## src/rtl/ecc_ram_pkg.sv

```systemverilog
// Shared types for the ECC RAM scrub controller: FSM states and address sizing.
package ecc_ram_pkg;

    typedef enum logic [1:0] {
        ST_IDLE = 2'd0,
        ST_SRD  = 2'd1,
        ST_SCHK = 2'd2,
        ST_SWB  = 2'd3
    } scrub_state_e;

    function automatic int addr_width(input int depth);
        return (depth > 1) ? $clog2(depth) : 1;
    endfunction

endpackage

```

## src/rtl/ecc_sat_counter.sv

```systemverilog
// Saturating up-counter; an increment coinciding with a clear restarts at one.
module ecc_sat_counter #(
    parameter int CNT_WIDTH = 16
) (
    input  logic                 clk,
    input  logic                 rst,
    input  logic                 inc_i,
    input  logic                 clr_i,
    output logic [CNT_WIDTH-1:0] cnt_o
);

    logic [CNT_WIDTH-1:0] cnt_q, cnt_d;

    always_comb begin
        cnt_d = cnt_q;
        if (inc_i) begin
            if (clr_i)
                cnt_d = CNT_WIDTH'(1);
            else if (!(&cnt_q))
                cnt_d = cnt_q + 1'b1;
        end else if (clr_i) begin
            cnt_d = '0;
        end
    end

    always_ff @(posedge clk or posedge rst) begin
        if (rst) cnt_q <= '0;
        else     cnt_q <= cnt_d;
    end

    assign cnt_o = cnt_q;

endmodule

```

## src/rtl/ecc_scrub_ctrl.sv

```systemverilog
// Host/scrubber arbiter and error accounting in front of one ecc_ram.
// Optional ECC_SCRUB_LOG_EN adds last_err_addr / last_err_dbe.
module ecc_scrub_ctrl
    import ecc_ram_pkg::*;
#(
    parameter int DATA_WIDTH     = 16,
    parameter int RAM_DEPTH      = 64,
    parameter int SCRUB_INTERVAL = 1024,
    parameter int CNT_WIDTH      = 16,
    localparam int ADDR_WIDTH    = addr_width(RAM_DEPTH)
) (
    input  logic                  clk,
    input  logic                  rst,
    input  logic                  host_req,
    input  logic                  host_we,
    input  logic [ADDR_WIDTH-1:0] host_addr,
    input  logic [DATA_WIDTH-1:0] host_wdata,
    output logic                  host_gnt,
    output logic                  host_rvalid,
    output logic [DATA_WIDTH-1:0] host_rdata,
    input  logic                  scrub_en,
    input  logic                  err_clr,
    output logic [ADDR_WIDTH-1:0] ram_addr,
    output logic [DATA_WIDTH-1:0] ram_data_in,
    output logic                  ram_write_en,
    output logic                  ram_read_en,
    input  logic [DATA_WIDTH-1:0] ram_data_out,
    input  logic                  ram_sbe,
    input  logic                  ram_dbe,
    output logic [CNT_WIDTH-1:0]  sbe_count,
    output logic [CNT_WIDTH-1:0]  dbe_count,
    output logic                  irq_dbe,
    output logic                  scrub_busy,
`ifdef ECC_SCRUB_LOG_EN
    output logic [ADDR_WIDTH-1:0] last_err_addr,
    output logic                  last_err_dbe,
`endif
    output logic                  pass_done
);

    localparam int IW = $clog2(SCRUB_INTERVAL);
    localparam logic [IW-1:0] IV_LAST = IW'(SCRUB_INTERVAL - 1);
    localparam logic [ADDR_WIDTH-1:0] A_LAST = ADDR_WIDTH'(RAM_DEPTH - 1);

    scrub_state_e          state_q, state_d;
    logic [IW-1:0]         ivl_q, ivl_d;
    logic [ADDR_WIDTH-1:0] saddr_q, saddr_d;
    logic [DATA_WIDTH-1:0] wb_q, wb_d;
    logic                  hrd_q, hrd_d;
    logic                  pass_q, pass_d;
    logic                  irq_q, irq_d;
    logic                  scrub_pend, chk, advance;
    logic                  sbe_inc, dbe_inc;

    // Pending is gated by scrub_en so a disabled scrubber never blocks the host.
    assign scrub_pend = scrub_en && (ivl_q == IV_LAST);
    assign chk        = hrd_q || (state_q == ST_SCHK);
    assign sbe_inc    = chk && ram_sbe;
    assign dbe_inc    = chk && ram_dbe;

    always_comb begin
        state_d      = state_q;
        ivl_d        = ivl_q;
        saddr_d      = saddr_q;
        wb_d         = wb_q;
        host_gnt     = 1'b0;
        ram_addr     = '0;
        ram_data_in  = '0;
        ram_write_en = 1'b0;
        ram_read_en  = 1'b0;
        advance      = 1'b0;
        unique case (state_q)
            ST_IDLE: begin
                if (scrub_pend) begin
                    state_d = ST_SRD;
                    ivl_d   = '0;
                end else begin
                    if (scrub_en) ivl_d = ivl_q + 1'b1;
                    host_gnt = host_req && !rst;
                    if (host_gnt) begin
                        ram_addr     = host_addr;
                        ram_write_en = host_we;
                        ram_read_en  = !host_we;
                        ram_data_in  = host_we ? host_wdata : '0;
                    end
                end
            end
            ST_SRD: begin
                ram_addr    = saddr_q;
                ram_read_en = 1'b1;
                state_d     = ST_SCHK;
            end
            ST_SCHK: begin
                wb_d = ram_data_out;
                if (ram_sbe && !ram_dbe) begin
                    state_d = ST_SWB;
                end else begin
                    state_d = ST_IDLE;
                    advance = 1'b1;
                end
            end
            ST_SWB: begin
                ram_addr     = saddr_q;
                ram_data_in  = wb_q;
                ram_write_en = 1'b1;
                state_d      = ST_IDLE;
                advance      = 1'b1;
            end
            default: state_d = ST_IDLE;
        endcase
        if (advance)
            saddr_d = (saddr_q == A_LAST) ? '0 : saddr_q + 1'b1;
    end

    assign hrd_d  = host_gnt && !host_we;
    assign pass_d = advance && (saddr_q == A_LAST);
    assign irq_d  = dbe_inc ? 1'b1 : (err_clr ? 1'b0 : irq_q);

    always_ff @(posedge clk or posedge rst) begin
        if (rst) begin
            state_q <= ST_IDLE;
            ivl_q   <= '0;
            saddr_q <= '0;
            wb_q    <= '0;
            hrd_q   <= 1'b0;
            pass_q  <= 1'b0;
            irq_q   <= 1'b0;
        end else begin
            state_q <= state_d;
            ivl_q   <= ivl_d;
            saddr_q <= saddr_d;
            wb_q    <= wb_d;
            hrd_q   <= hrd_d;
            pass_q  <= pass_d;
            irq_q   <= irq_d;
        end
    end

    ecc_sat_counter #(.CNT_WIDTH(CNT_WIDTH)) u_sbe_cnt (
        .clk   (clk),
        .rst   (rst),
        .inc_i (sbe_inc),
        .clr_i (err_clr),
        .cnt_o (sbe_count)
    );

    ecc_sat_counter #(.CNT_WIDTH(CNT_WIDTH)) u_dbe_cnt (
        .clk   (clk),
        .rst   (rst),
        .inc_i (dbe_inc),
        .clr_i (err_clr),
        .cnt_o (dbe_count)
    );

`ifdef ECC_SCRUB_LOG_EN
    logic [ADDR_WIDTH-1:0] haddr_q, lea_q;
    logic                  led_q;

    always_ff @(posedge clk or posedge rst) begin
        if (rst) begin
            haddr_q <= '0;
            lea_q   <= '0;
            led_q   <= 1'b0;
        end else begin
            if (hrd_d) haddr_q <= host_addr;
            if (sbe_inc || dbe_inc) begin
                lea_q <= hrd_q ? haddr_q : saddr_q;
                led_q <= ram_dbe;
            end
        end
    end

    assign last_err_addr = lea_q;
    assign last_err_dbe  = led_q;
`endif

    assign host_rvalid = hrd_q;
    assign host_rdata  = hrd_q ? ram_data_out : '0;
    assign irq_dbe     = irq_q;
    assign scrub_busy  = (state_q != ST_IDLE);
    assign pass_done   = pass_q;

endmodule
```

## config.mk

```make
export PLATFORM = ihp-sg13g2
export DESIGN_NAME = ecc_scrub_ctrl
export DESIGN_NICKNAME = d
export VERILOG_FILES = /design/src/rtl/ecc_ram_pkg.sv /design/src/rtl/ecc_sat_counter.sv /design/src/rtl/ecc_scrub_ctrl.sv
export SDC_FILE = /design/constraint.sdc
export NUM_CORES = 1
export LEC_CHECK = 0
export ABC_AREA = 1
export BUFFER_PORTS_ARGS = -buffer_cell sg13g2_buf_2
export CORE_MARGIN = 22
export CORE_UTILIZATION = 57
export DETAILED_ROUTE_END_ITERATION = 12
export PLACE_DENSITY_LB_ADDON = 0.25
export SYNTH_ARGS = -nofsm -noshare
export SYNTH_HDL_FRONTEND = slang
export SYNTH_SLANG_ARGS = --single-unit
export TNS_END_PERCENT = 1
```

## constraint.sdc

```tcl
create_clock -name clk -period 5.9 [get_ports clk]
set_input_delay 1.18 -clock clk [delete_from_list [all_inputs] [get_ports clk]]
set_output_delay 1.18 -clock clk [all_outputs]
set_load 0.005 [all_outputs]
```

==> results.py, run 1 <==
metrics = {
    "cts": {
        "cts_tree": "built",
        "cts_buffers": 17,
        "root_buffer": "buf_4",
        "clock_path_buffers": 2,
        "ctsResizeCount": 0,
        "h-tree-depth": 4,
        "cts_hold_buf": 0,
        "post_cts.repair.setup_buffers": 0,
        "cts.sinks": 69,
        "clkSlewWorstSetupHoldPaths_ns": 0.03,
        "clk_latency_ns": 0.32,
    },
    "cells_and_area": {
        "area_growth_pct": 24.7,
        "final_common_cell": "nand2_1",
        "final_cell_mix": "133 x nand2_1, 122 x buf_2, 98 x inv_1, 69 x dfrbpq_1",
        "n_fill_cell": 538,
        "antenna_cells": 0,
        "ff_latch_area_sq_um": 3380,
        "multi_input_area_sq_um": 2620,
        "fin_cells": 616,
        "layout-drive-gt1-share": 0.245,
        "fin_nets": 653,
    },
    "global_routing": {
        "antenna_found_initial": 0,
        "track_usage": 0.0844,
        "grt_max_degree": 17,
        "grt_pass1_wl_um": 22000,
        "overflow": 0,
        "grt_pass1_vias": 3345,
    },
    "worst_setup_path": {
        "endpoint_kind": "output port",
        "worstSetupPathType": "in2out",
        "crit_family": "buffers and inverters",
        "cp_common_cell": "inv_1",
        "cp_cell_sequence": "buf_2 > inv_1 > nor4_1 > nand4_1 > nand2_1 > inv_1 > nand3_1 > inv_1 > nand2_1 > buf_1 > buf_1 > o21ai_1 > buf_2",
        "cp.required_ns": 4.72,
        "critical_path_arrival_ns": 2.58,
        "worst-path-buf-inv": 7,
        "path_max_fanout": 8,
        "cp_slowest_cell": "nor4_1",
        "crit_path_start_kind": "primary input",
        "max_stage_delay_ns": 0.23,
    },
    "route": {
        "metal2_length_um": 7630,
        "top_layer": "Metal4",
        "totalWireLength_um": 14000,
        "vias": 3312,
        "via_per_inst": 5.38,
        "drc": 0,
        "ant_nets": 0,
        "wl_per_cell_um": 22.7,
        "metal4WireLength_um": 339,
        "drtPass1Iterations": 4,
        "dr_wl_metal3_um": 6000,
        "dr.first_iter.drc_count": 191,
    },
    "floorplan": {
        "n_tap_cell": 0,
        "fp.dieW_um": 151,
        "fp-row-count": 28,
        "initial_core_util": 0.581,
        "num_io_pins": 123,
        "die_y_um": 151,
        "dieArea_sq_um": 22900,
        "core_sq_um": 11300,
    },
    "synth": {
        "synth_top_cells_by_area": "dfrbpq_1 51%, nand2_1 15%, inv_1 7.2%",
        "synth_top_area_frac": 0.514,
        "synth_seq_area_share": 0.514,
        "synth_ff_type": "dfrbpq_1",
        "synth_cell_types": 23,
        "yosysWarnings": 1,
        "synthCells": 452,
        "netlist_area_sq_um": 6580,
        "synth_nets": 498,
        "ys_ff_latch": 69,
        "avgSynthCellArea_sq_um": 14.6,
        "synth_largest_area_cell": "dfrbpq_1",
    },
    "status": {
        "violations": "max-fanout violations",
        "status": "finished with violations",
    },
    "timing": {
        "min_period_over_period": 0.637,
        "drv_slew": 0,
        "fmax_mhz": 266,
        "finalHoldViolCount": 0,
        "drv_fanout": 1,
        "tightest_slew_ns": 0.308,
        "setup_tns_ns": 0,
        "slew_headroom": 0.877,
        "period_needed_ns": 3.76,
        "finClkSkew_ns": 0.00609,
        "setup-violations-final": 0,
        "setup_ws_ns": 2.14,
        "rsz0062_at_grt": "false",
    },
    "place": {
        "dp_cells": 588,
        "portBuffers": 122,
        "place_ws_ns": 2.14,
        "dp.final_hpwl_um": 11500,
        "globalplace.congestion": 0.589,
    },
    "power_and_ir_drop": {
        "p_leak_nw": 245,
        "ir_worst_vdd_v": 0.00194,
        "power.density_nw_per_um2": 131,
    },
    "job": {
        "drv_cap": 0,
    },
    "min_path": {
        "hp-class": "reg2reg",
    },
}
## cells by family after synthesis
| group | synth area share |
|---|---|
| compound gates | 0.0568 |
| xor+xnor | 0.0309 |
| buf+inv | 0.0879 |
| flops | 0.514 |
| mux | 0.0441 |
| simple gates | 0.267 |
## per-stage QoR
stage	hold slack [ns]	instance area [sq um]	total power [mW]	utilization
6_report	0.281	8210	1.07	0.725
2_1_floorplan	0.259	6580	0.715	-
4_1_cts	0.285	8210	1.08	0.725
5_1_grt	0.299	8210	1.11	0.725
3_3_place_gp	0.271	7760	0.740	0.685
3_5_place_dp	0.277	7760	0.742	0.685
## worst paths after layout
check / slack (ns) / cells past startpoint / end / startpoint
hold / removal: 0.28 / 1 / ivl_q[2] / ivl_q[2]
setup reg to reg: 3.96 / 12 / u_sbe_cnt.cnt_o[6] / u_sbe_cnt.cnt_o[0]
setup / recovery: 2.14 / 13 / ram_data_in[7] / scrub_en
min in group asynchronous: 1.17 / 2 / wb_q[14] / rst
hold reg to reg: 0.28 / 1 / ivl_q[2] / ivl_q[2]
max in group asynchronous: 3.99 / 5 / u_sbe_cnt.cnt_o[12] / rst
## Yosys cell counts (all sizes together), types with 3 or more instances
master / number
nand2b: 11
nand4: 5
nand2: 138
dfrbpq: 69
xnor2: 10
a21o: 3
o21ai: 27
nor3: 6
xor2: 4
buf: 10
nor2b: 4
nor2: 20
nand3: 27
a21oi: 10
mux2: 16
inv: 87
## worst reg2reg max path, stage by stage, from the launching register on
cell	delay, ns
dfrbpq_1	0.24
nand2_2	0.11
nor3_2	0.09
nand4_1	0.25
nor3_2	0.13
nand4_1	0.23
nor3_2	0.15
nand3_1	0.12
nand2_2	0.08
buf_1	0.15
buf_1	0.15
nand2_1	0.06
nand2_1	0.04
## report_power, final
part,switching (mW),internal (mW)
clock,0.128,0.209
combinational,0.0301,0.0302
sequential,0.0120,0.663
## routing by layer
metal,vias to the layer above,GRT usage
Metal1,1767,-
Metal2,1483,0.225
Metal3,62,0.125
Metal4,0,0
Metal5,-,0
## cell type report
class	count	area share
Timing Repair Buffer	146	0.156
Multi-Input combinational cell	286	0.320
Sequential cell	69	0.412
Clock buffer	17	0.0477
Clock inverter	11	0.00729
Inverter	87	0.0577
## registers in the layout (all words and copies together), names as in the netlist
register,count
u_dbe_cnt.cnt_o,16
host_rvalid,1
u_sbe_cnt.cnt_o,16
state_q,2
pass_done,1
wb_q,16
ivl_q,10
irq_dbe,1
saddr_q,6
Power figures use the tool's default switching activity.
==> inputs of run 2 (changes only) <==
CORE_UTILIZATION = 47   (was 57)
clock period = 3.4 ns   (was 5.9 ns; I/O delays follow)
==> run 2 against run 1 <==
  * The run still ends with max-fanout violations unresolved
  * Clock power rose by 77%
  * Global-route usage fell by 1.2 points
  * Worst hold slack improved by 0.0034 ns
  * Sequential power rose by 73%
  * Flip-flop and latch count did not move
  * Count of clock-buffer cells in the layout did not move
  * Sequential share of layout area did not move
  * Cell count did not move
  * Via count fell by 2.0%
  * Combinational power rose by 75%
  * First-iteration DRC count fell by 41%
  * Largest cell class unchanged
  * Highest routed layer unchanged
==> results.py, run 2 (synthesized netlist as in run 1, its figures left out) <==
metrics = {
    "status": {
        "violations": "max-fanout violations",
        "status": "finished with violations",
    },
    "timing": {
        "drv_slew": 0,
        "finClkSkew_ns": 0.00296,
        "slew_headroom": 0.884,
        "rsz0062_at_grt": "false",
        "drv_fanout": 1,
        "setup_tns_ns": 0,
        "hold_ws_ns": 0.284,
        "min_period_over_period": 0.739,
        "finalHoldViolCount": 0,
        "tightest_slew_ns": 0.290,
        "period_needed_ns": 2.51,
        "fmax_mhz": 398,
        "setup-violations-final": 0,
    },
    "cells_and_area": {
        "n_fill_cell": 777,
        "layout-drive-gt1-share": 0.245,
        "final_common_cell": "nand2_1",
        "final_cell_mix": "133 x nand2_1, 122 x buf_2, 98 x inv_1, 69 x dfrbpq_1",
        "antenna_cells": 0,
        "area_growth_pct": 24.7,
        "fin_nets": 653,
    },
    "cts": {
        "cts_hold_buf": 0,
        "clkSlewWorstSetupHoldPaths_ns": 0.03,
        "post_cts.repair.setup_buffers": 0,
        "cts_tree": "built",
        "h-tree-depth": 4,
        "root_buffer": "buf_4",
        "cts.sinks": 69,
        "cts_buffers": 17,
        "clock_path_buffers": 2,
        "clk_latency_ns": 0.33,
        "ctsResizeCount": 0,
    },
    "power_and_ir_drop": {
        "ir_worst_vdd_v": 0.00478,
        "p_leak_nw": 393,
        "power.density_nw_per_um2": 228,
        "finalPower_mw": 1.87,
    },
    "place": {
        "portBuffers": 122,
        "dp.final_hpwl_um": 11200,
        "globalplace.congestion": 0.578,
    },
    "worst_setup_path": {
        "cp.required_ns": 2.72,
        "path_max_fanout": 8,
        "crit_path_start_kind": "primary input",
        "endpoint_kind": "output port",
        "worstSetupPathType": "in2out",
        "critical_path_arrival_ns": 1.83,
        "ff2ff_path_depth": 11,
    },
    "global_routing": {
        "grt_pass1_wl_um": 21500,
        "track_usage": 0.0721,
        "grt_pass1_vias": 3379,
        "antenna_found_initial": 0,
        "overflow": 0,
        "grt_max_degree": 17,
    },
    "route": {
        "totalWireLength_um": 13600,
        "ant_nets": 0,
        "drtPass1Iterations": 4,
        "via_per_inst": 5.27,
        "vias": 3245,
        "wl_per_cell_um": 22.1,
        "drc": 0,
        "dr.first_iter.drc_count": 112,
    },
    "floorplan": {
        "num_io_pins": 123,
        "die_y_um": 162,
        "fp.dieW_um": 162,
        "dieArea_sq_um": 26400,
        "initial_core_util": 0.476,
        "fp-row-count": 31,
        "core_sq_um": 13800,
        "n_tap_cell": 0,
    },
    "job": {
        "drv_cap": 0,
    },
    "min_path": {
        "min_path_cells": 1,
        "hp-class": "reg2reg",
    },
}
[run 2: cell counts in the layout (fill, tap and decap cells not counted)]
Identical to the previous run, type by type.
[run 2: area by class of cell]
class,count,area (sq um),area share
clock buffer,17,392,0.0477
clock inverter,11,59.9,0.00729
inverter,87,474,0.0577
multi-input combinational,286,2620,0.320
sequential,69,3380,0.412
timing repair buffer,146,1280,0.156
[run 2: where the power goes]
group          internal, mW  switching (mW)  total [mW]
clock                 0.364           0.233       0.597
combinational        0.0523          0.0533       0.106
sequential             1.15          0.0205        1.17
total                  1.57           0.306        1.87
[run 2: per-layer routing]
metal / vias up / routed length [um] / track usage
Metal1: 1768 / - / -
Metal2: 1438 / 7110 / 0.181
Metal3: 39 / 6330 / 0.115
Metal4: 0 / 176 / 0
Metal5: - / 0 / 0
[run 2: final timing paths]
kind / slack [ns] / start / endpoint
max reg2reg: 1.54 / u_sbe_cnt.cnt_o[0] / u_sbe_cnt.cnt_o[4]
max in group asynchronous: 1.95 / rst / u_dbe_cnt.cnt_o[3]
min: 0.28 / ivl_q[9] / ivl_q[9]
max: 0.89 / scrub_en / ram_data_in[1]
min reg2reg: 0.28 / ivl_q[9] / ivl_q[9]
min in group asynchronous: 0.76 / rst / ivl_q[3]
[run 2: worst max-delay path, cell delays in order]
cell     delay [ns]
buf_2          0.05
inv_1          0.03
nor4_1         0.17
nand4_1        0.14
nand2_1        0.06
inv_1          0.04
nand3_1        0.07
inv_1          0.12
nand2_1        0.10
buf_1          0.19
o21ai_1        0.10
buf_2          0.09
[run 2: per-stage QoR]
step | area [sq um] | util | cells | setup slack, ns
2_1_floorplan | 6580 | - | 452 | 0.0474
3_3_place_gp | 7760 | 0.561 | 588 | 0.914
3_5_place_dp | 7760 | 0.561 | 588 | 0.868
4_1_cts | 8210 | 0.593 | 616 | 0.867
5_1_grt | 8210 | 0.593 | 616 | 0.661
6_report | 8210 | 0.593 | 616 | 0.886
==> inputs of run 3 (changes only) <==
CORE_UTILIZATION = 52   (was 47)
clock period = 2.5 ns   (was 3.4 ns; I/O delays follow)
==> run 3 against run 2 <==
  * Sequential share of layout area hardly changed
  * Largest cell class unchanged
  * Critical endpoint is now ram_data_in[15]
  * Sequential power is 36% higher
  * The run still ends with max-fanout violations unresolved
  * Die area down 7.1%
==> results.py, run 3 (synthesized netlist as in run 1, its figures left out) <==
metrics = {
    "global_routing": {
        "grt_pass1_vias": 3305,
        "antenna_found_initial": 0,
        "overflow": 0,
        "grt_pass1_wl_um": 21300,
        "grt_max_degree": 17,
        "track_usage": 0.0781,
    },
    "timing": {
        "drv_slew": 0,
        "min_period_over_period": 0.902,
        "finClkSkew_ns": 0.00273,
        "setup-violations-final": 0,
        "setup_tns_ns": 0,
        "finalHoldViolCount": 0,
        "tightest_slew_ns": 0.339,
        "slew_headroom": 0.865,
        "rsz0062_at_grt": "false",
        "fmax_mhz": 444,
        "drv_fanout": 1,
        "period_needed_ns": 2.25,
        "setup_ws_ns": 0.246,
    },
    "worst_setup_path": {
        "max_stage_delay_ns": 0.21,
        "cp.required_ns": 2.00,
        "worst-path-buf-inv": 4,
        "cp_cell_sequence": "nor2_1 > nand2_1 > inv_1 > nand3_1 > inv_1 > nand2_1 > buf_1 > o21ai_1 > buf_2",
        "crit_path_start_kind": "flip-flop",
        "crit_family": "simple AND/OR/NAND/NOR gates",
        "cp_slowest_cell": "dfrbpq_1",
        "ff2ff_path_depth": 11,
        "critical_path_arrival_ns": 1.75,
        "worstSetupPathType": "reg2out",
        "cp_num_cells": 9,
        "path_max_fanout": 7,
        "endpoint_kind": "output port",
    },
    "place": {
        "globalplace.congestion": 0.593,
        "dp_cells": 588,
        "portBuffers": 122,
        "dpl_cell_area_sq_um": 7760,
        "place_ws_ns": 0.248,
        "dp.final_hpwl_um": 11500,
    },
    "cells_and_area": {
        "final_cell_mix": "133 x nand2_1, 122 x buf_2, 97 x inv_1, 69 x dfrbpq_1",
        "layout-drive-gt1-share": 0.247,
        "antenna_cells": 0,
        "fin_nets": 653,
        "final_area_sq_um": 8210,
        "n_fill_cell": 618,
        "ff_latch_area_sq_um": 3380,
        "area_growth_pct": 24.8,
        "multi_input_area_sq_um": 2620,
        "fin_cells": 616,
        "final_common_cell": "nand2_1",
    },
    "cts": {
        "ctsResizeCount": 0,
        "clock_path_buffers": 2,
        "cts.sinks": 69,
        "cts_hold_buf": 0,
        "clk_latency_ns": 0.33,
        "cts_buffers": 17,
        "post_cts.repair.setup_buffers": 0,
        "clkSlewWorstSetupHoldPaths_ns": 0.03,
        "h-tree-depth": 4,
        "cts_tree": "built",
        "root_buffer": "buf_4",
    },
    "route": {
        "drc": 0,
        "wl_per_cell_um": 22.4,
        "vias": 3234,
        "drtPass1Iterations": 4,
        "via_per_inst": 5.25,
        "dr.first_iter.drc_count": 120,
        "ant_nets": 0,
        "totalWireLength_um": 13800,
    },
    "job": {
        "drv_cap": 0,
    },
    "power_and_ir_drop": {
        "finalPower_mw": 2.54,
        "ir_worst_vdd_v": 0.00789,
        "p_leak_nw": 306,
        "power.density_nw_per_um2": 309,
    },
    "status": {
        "violations": "max-fanout violations",
        "status": "finished with violations",
    },
    "floorplan": {
        "fp-row-count": 29,
        "dieArea_sq_um": 24500,
        "die_y_um": 157,
        "fp.dieW_um": 157,
        "core_sq_um": 12300,
        "initial_core_util": 0.535,
        "n_tap_cell": 0,
        "num_io_pins": 123,
    },
    "min_path": {
        "hp-class": "reg2reg",
        "min_path_cells": 1,
    },
}
==> run 3: changes by cell type in the layout (fill, tap and decap cells not counted) <==
cell   previous run  this run
inv_2             0         1
inv_1            98        97
==> run 3: metrics by stage <==
step / hold slack (ns) / utilization
2_1_floorplan: 0.259 / -
3_3_place_gp: 0.272 / 0.630
3_5_place_dp: 0.275 / 0.630
4_1_cts: 0.287 / 0.667
5_1_grt: 0.285 / 0.667
6_report: 0.281 / 0.667
==> run 3: area by class of cell <==
type / instances / share of cell area
Sequential cell: 69 / 0.412
Multi-Input combinational cell: 286 / 0.319
Timing Repair Buffer: 146 / 0.156
Inverter: 87 / 0.0579
Clock buffer: 17 / 0.0477
Clock inverter: 11 / 0.00729
==> run 3: worst paths after layout <==
check                                        start                   to  slack [ns]
min in group asynchronous                      rst  u_sbe_cnt.cnt_o[13]        0.43
max in group asynchronous                      rst              wb_q[5]        1.07
worst min-delay path                      ivl_q[2]             ivl_q[2]        0.28
worst max register to register  u_sbe_cnt.cnt_o[0]   u_sbe_cnt.cnt_o[6]        0.64
worst max-delay path                    state_q[0]      ram_data_in[15]        0.25
worst min register to register            ivl_q[2]             ivl_q[2]        0.28
==> run 3: routing by layer <==
layer / wire, um / part of all wire / vias up / track usage
Metal3: 6090 / 0.44 / 44 / 0.121
Metal5: 0 / 0 / - / 0
Metal1: - / - / 1769 / -
Metal2: 7560 / 0.55 / 1421 / 0.202
Metal4: 150 / 0.011 / 0 / 0
==> run 3: where the power goes <==
group	internal (mW)	switching [mW]	total (mW)
Clock	0.495	0.302	0.797
Combinational	0.0712	0.0728	0.144
Sequential	1.56	0.0297	1.59
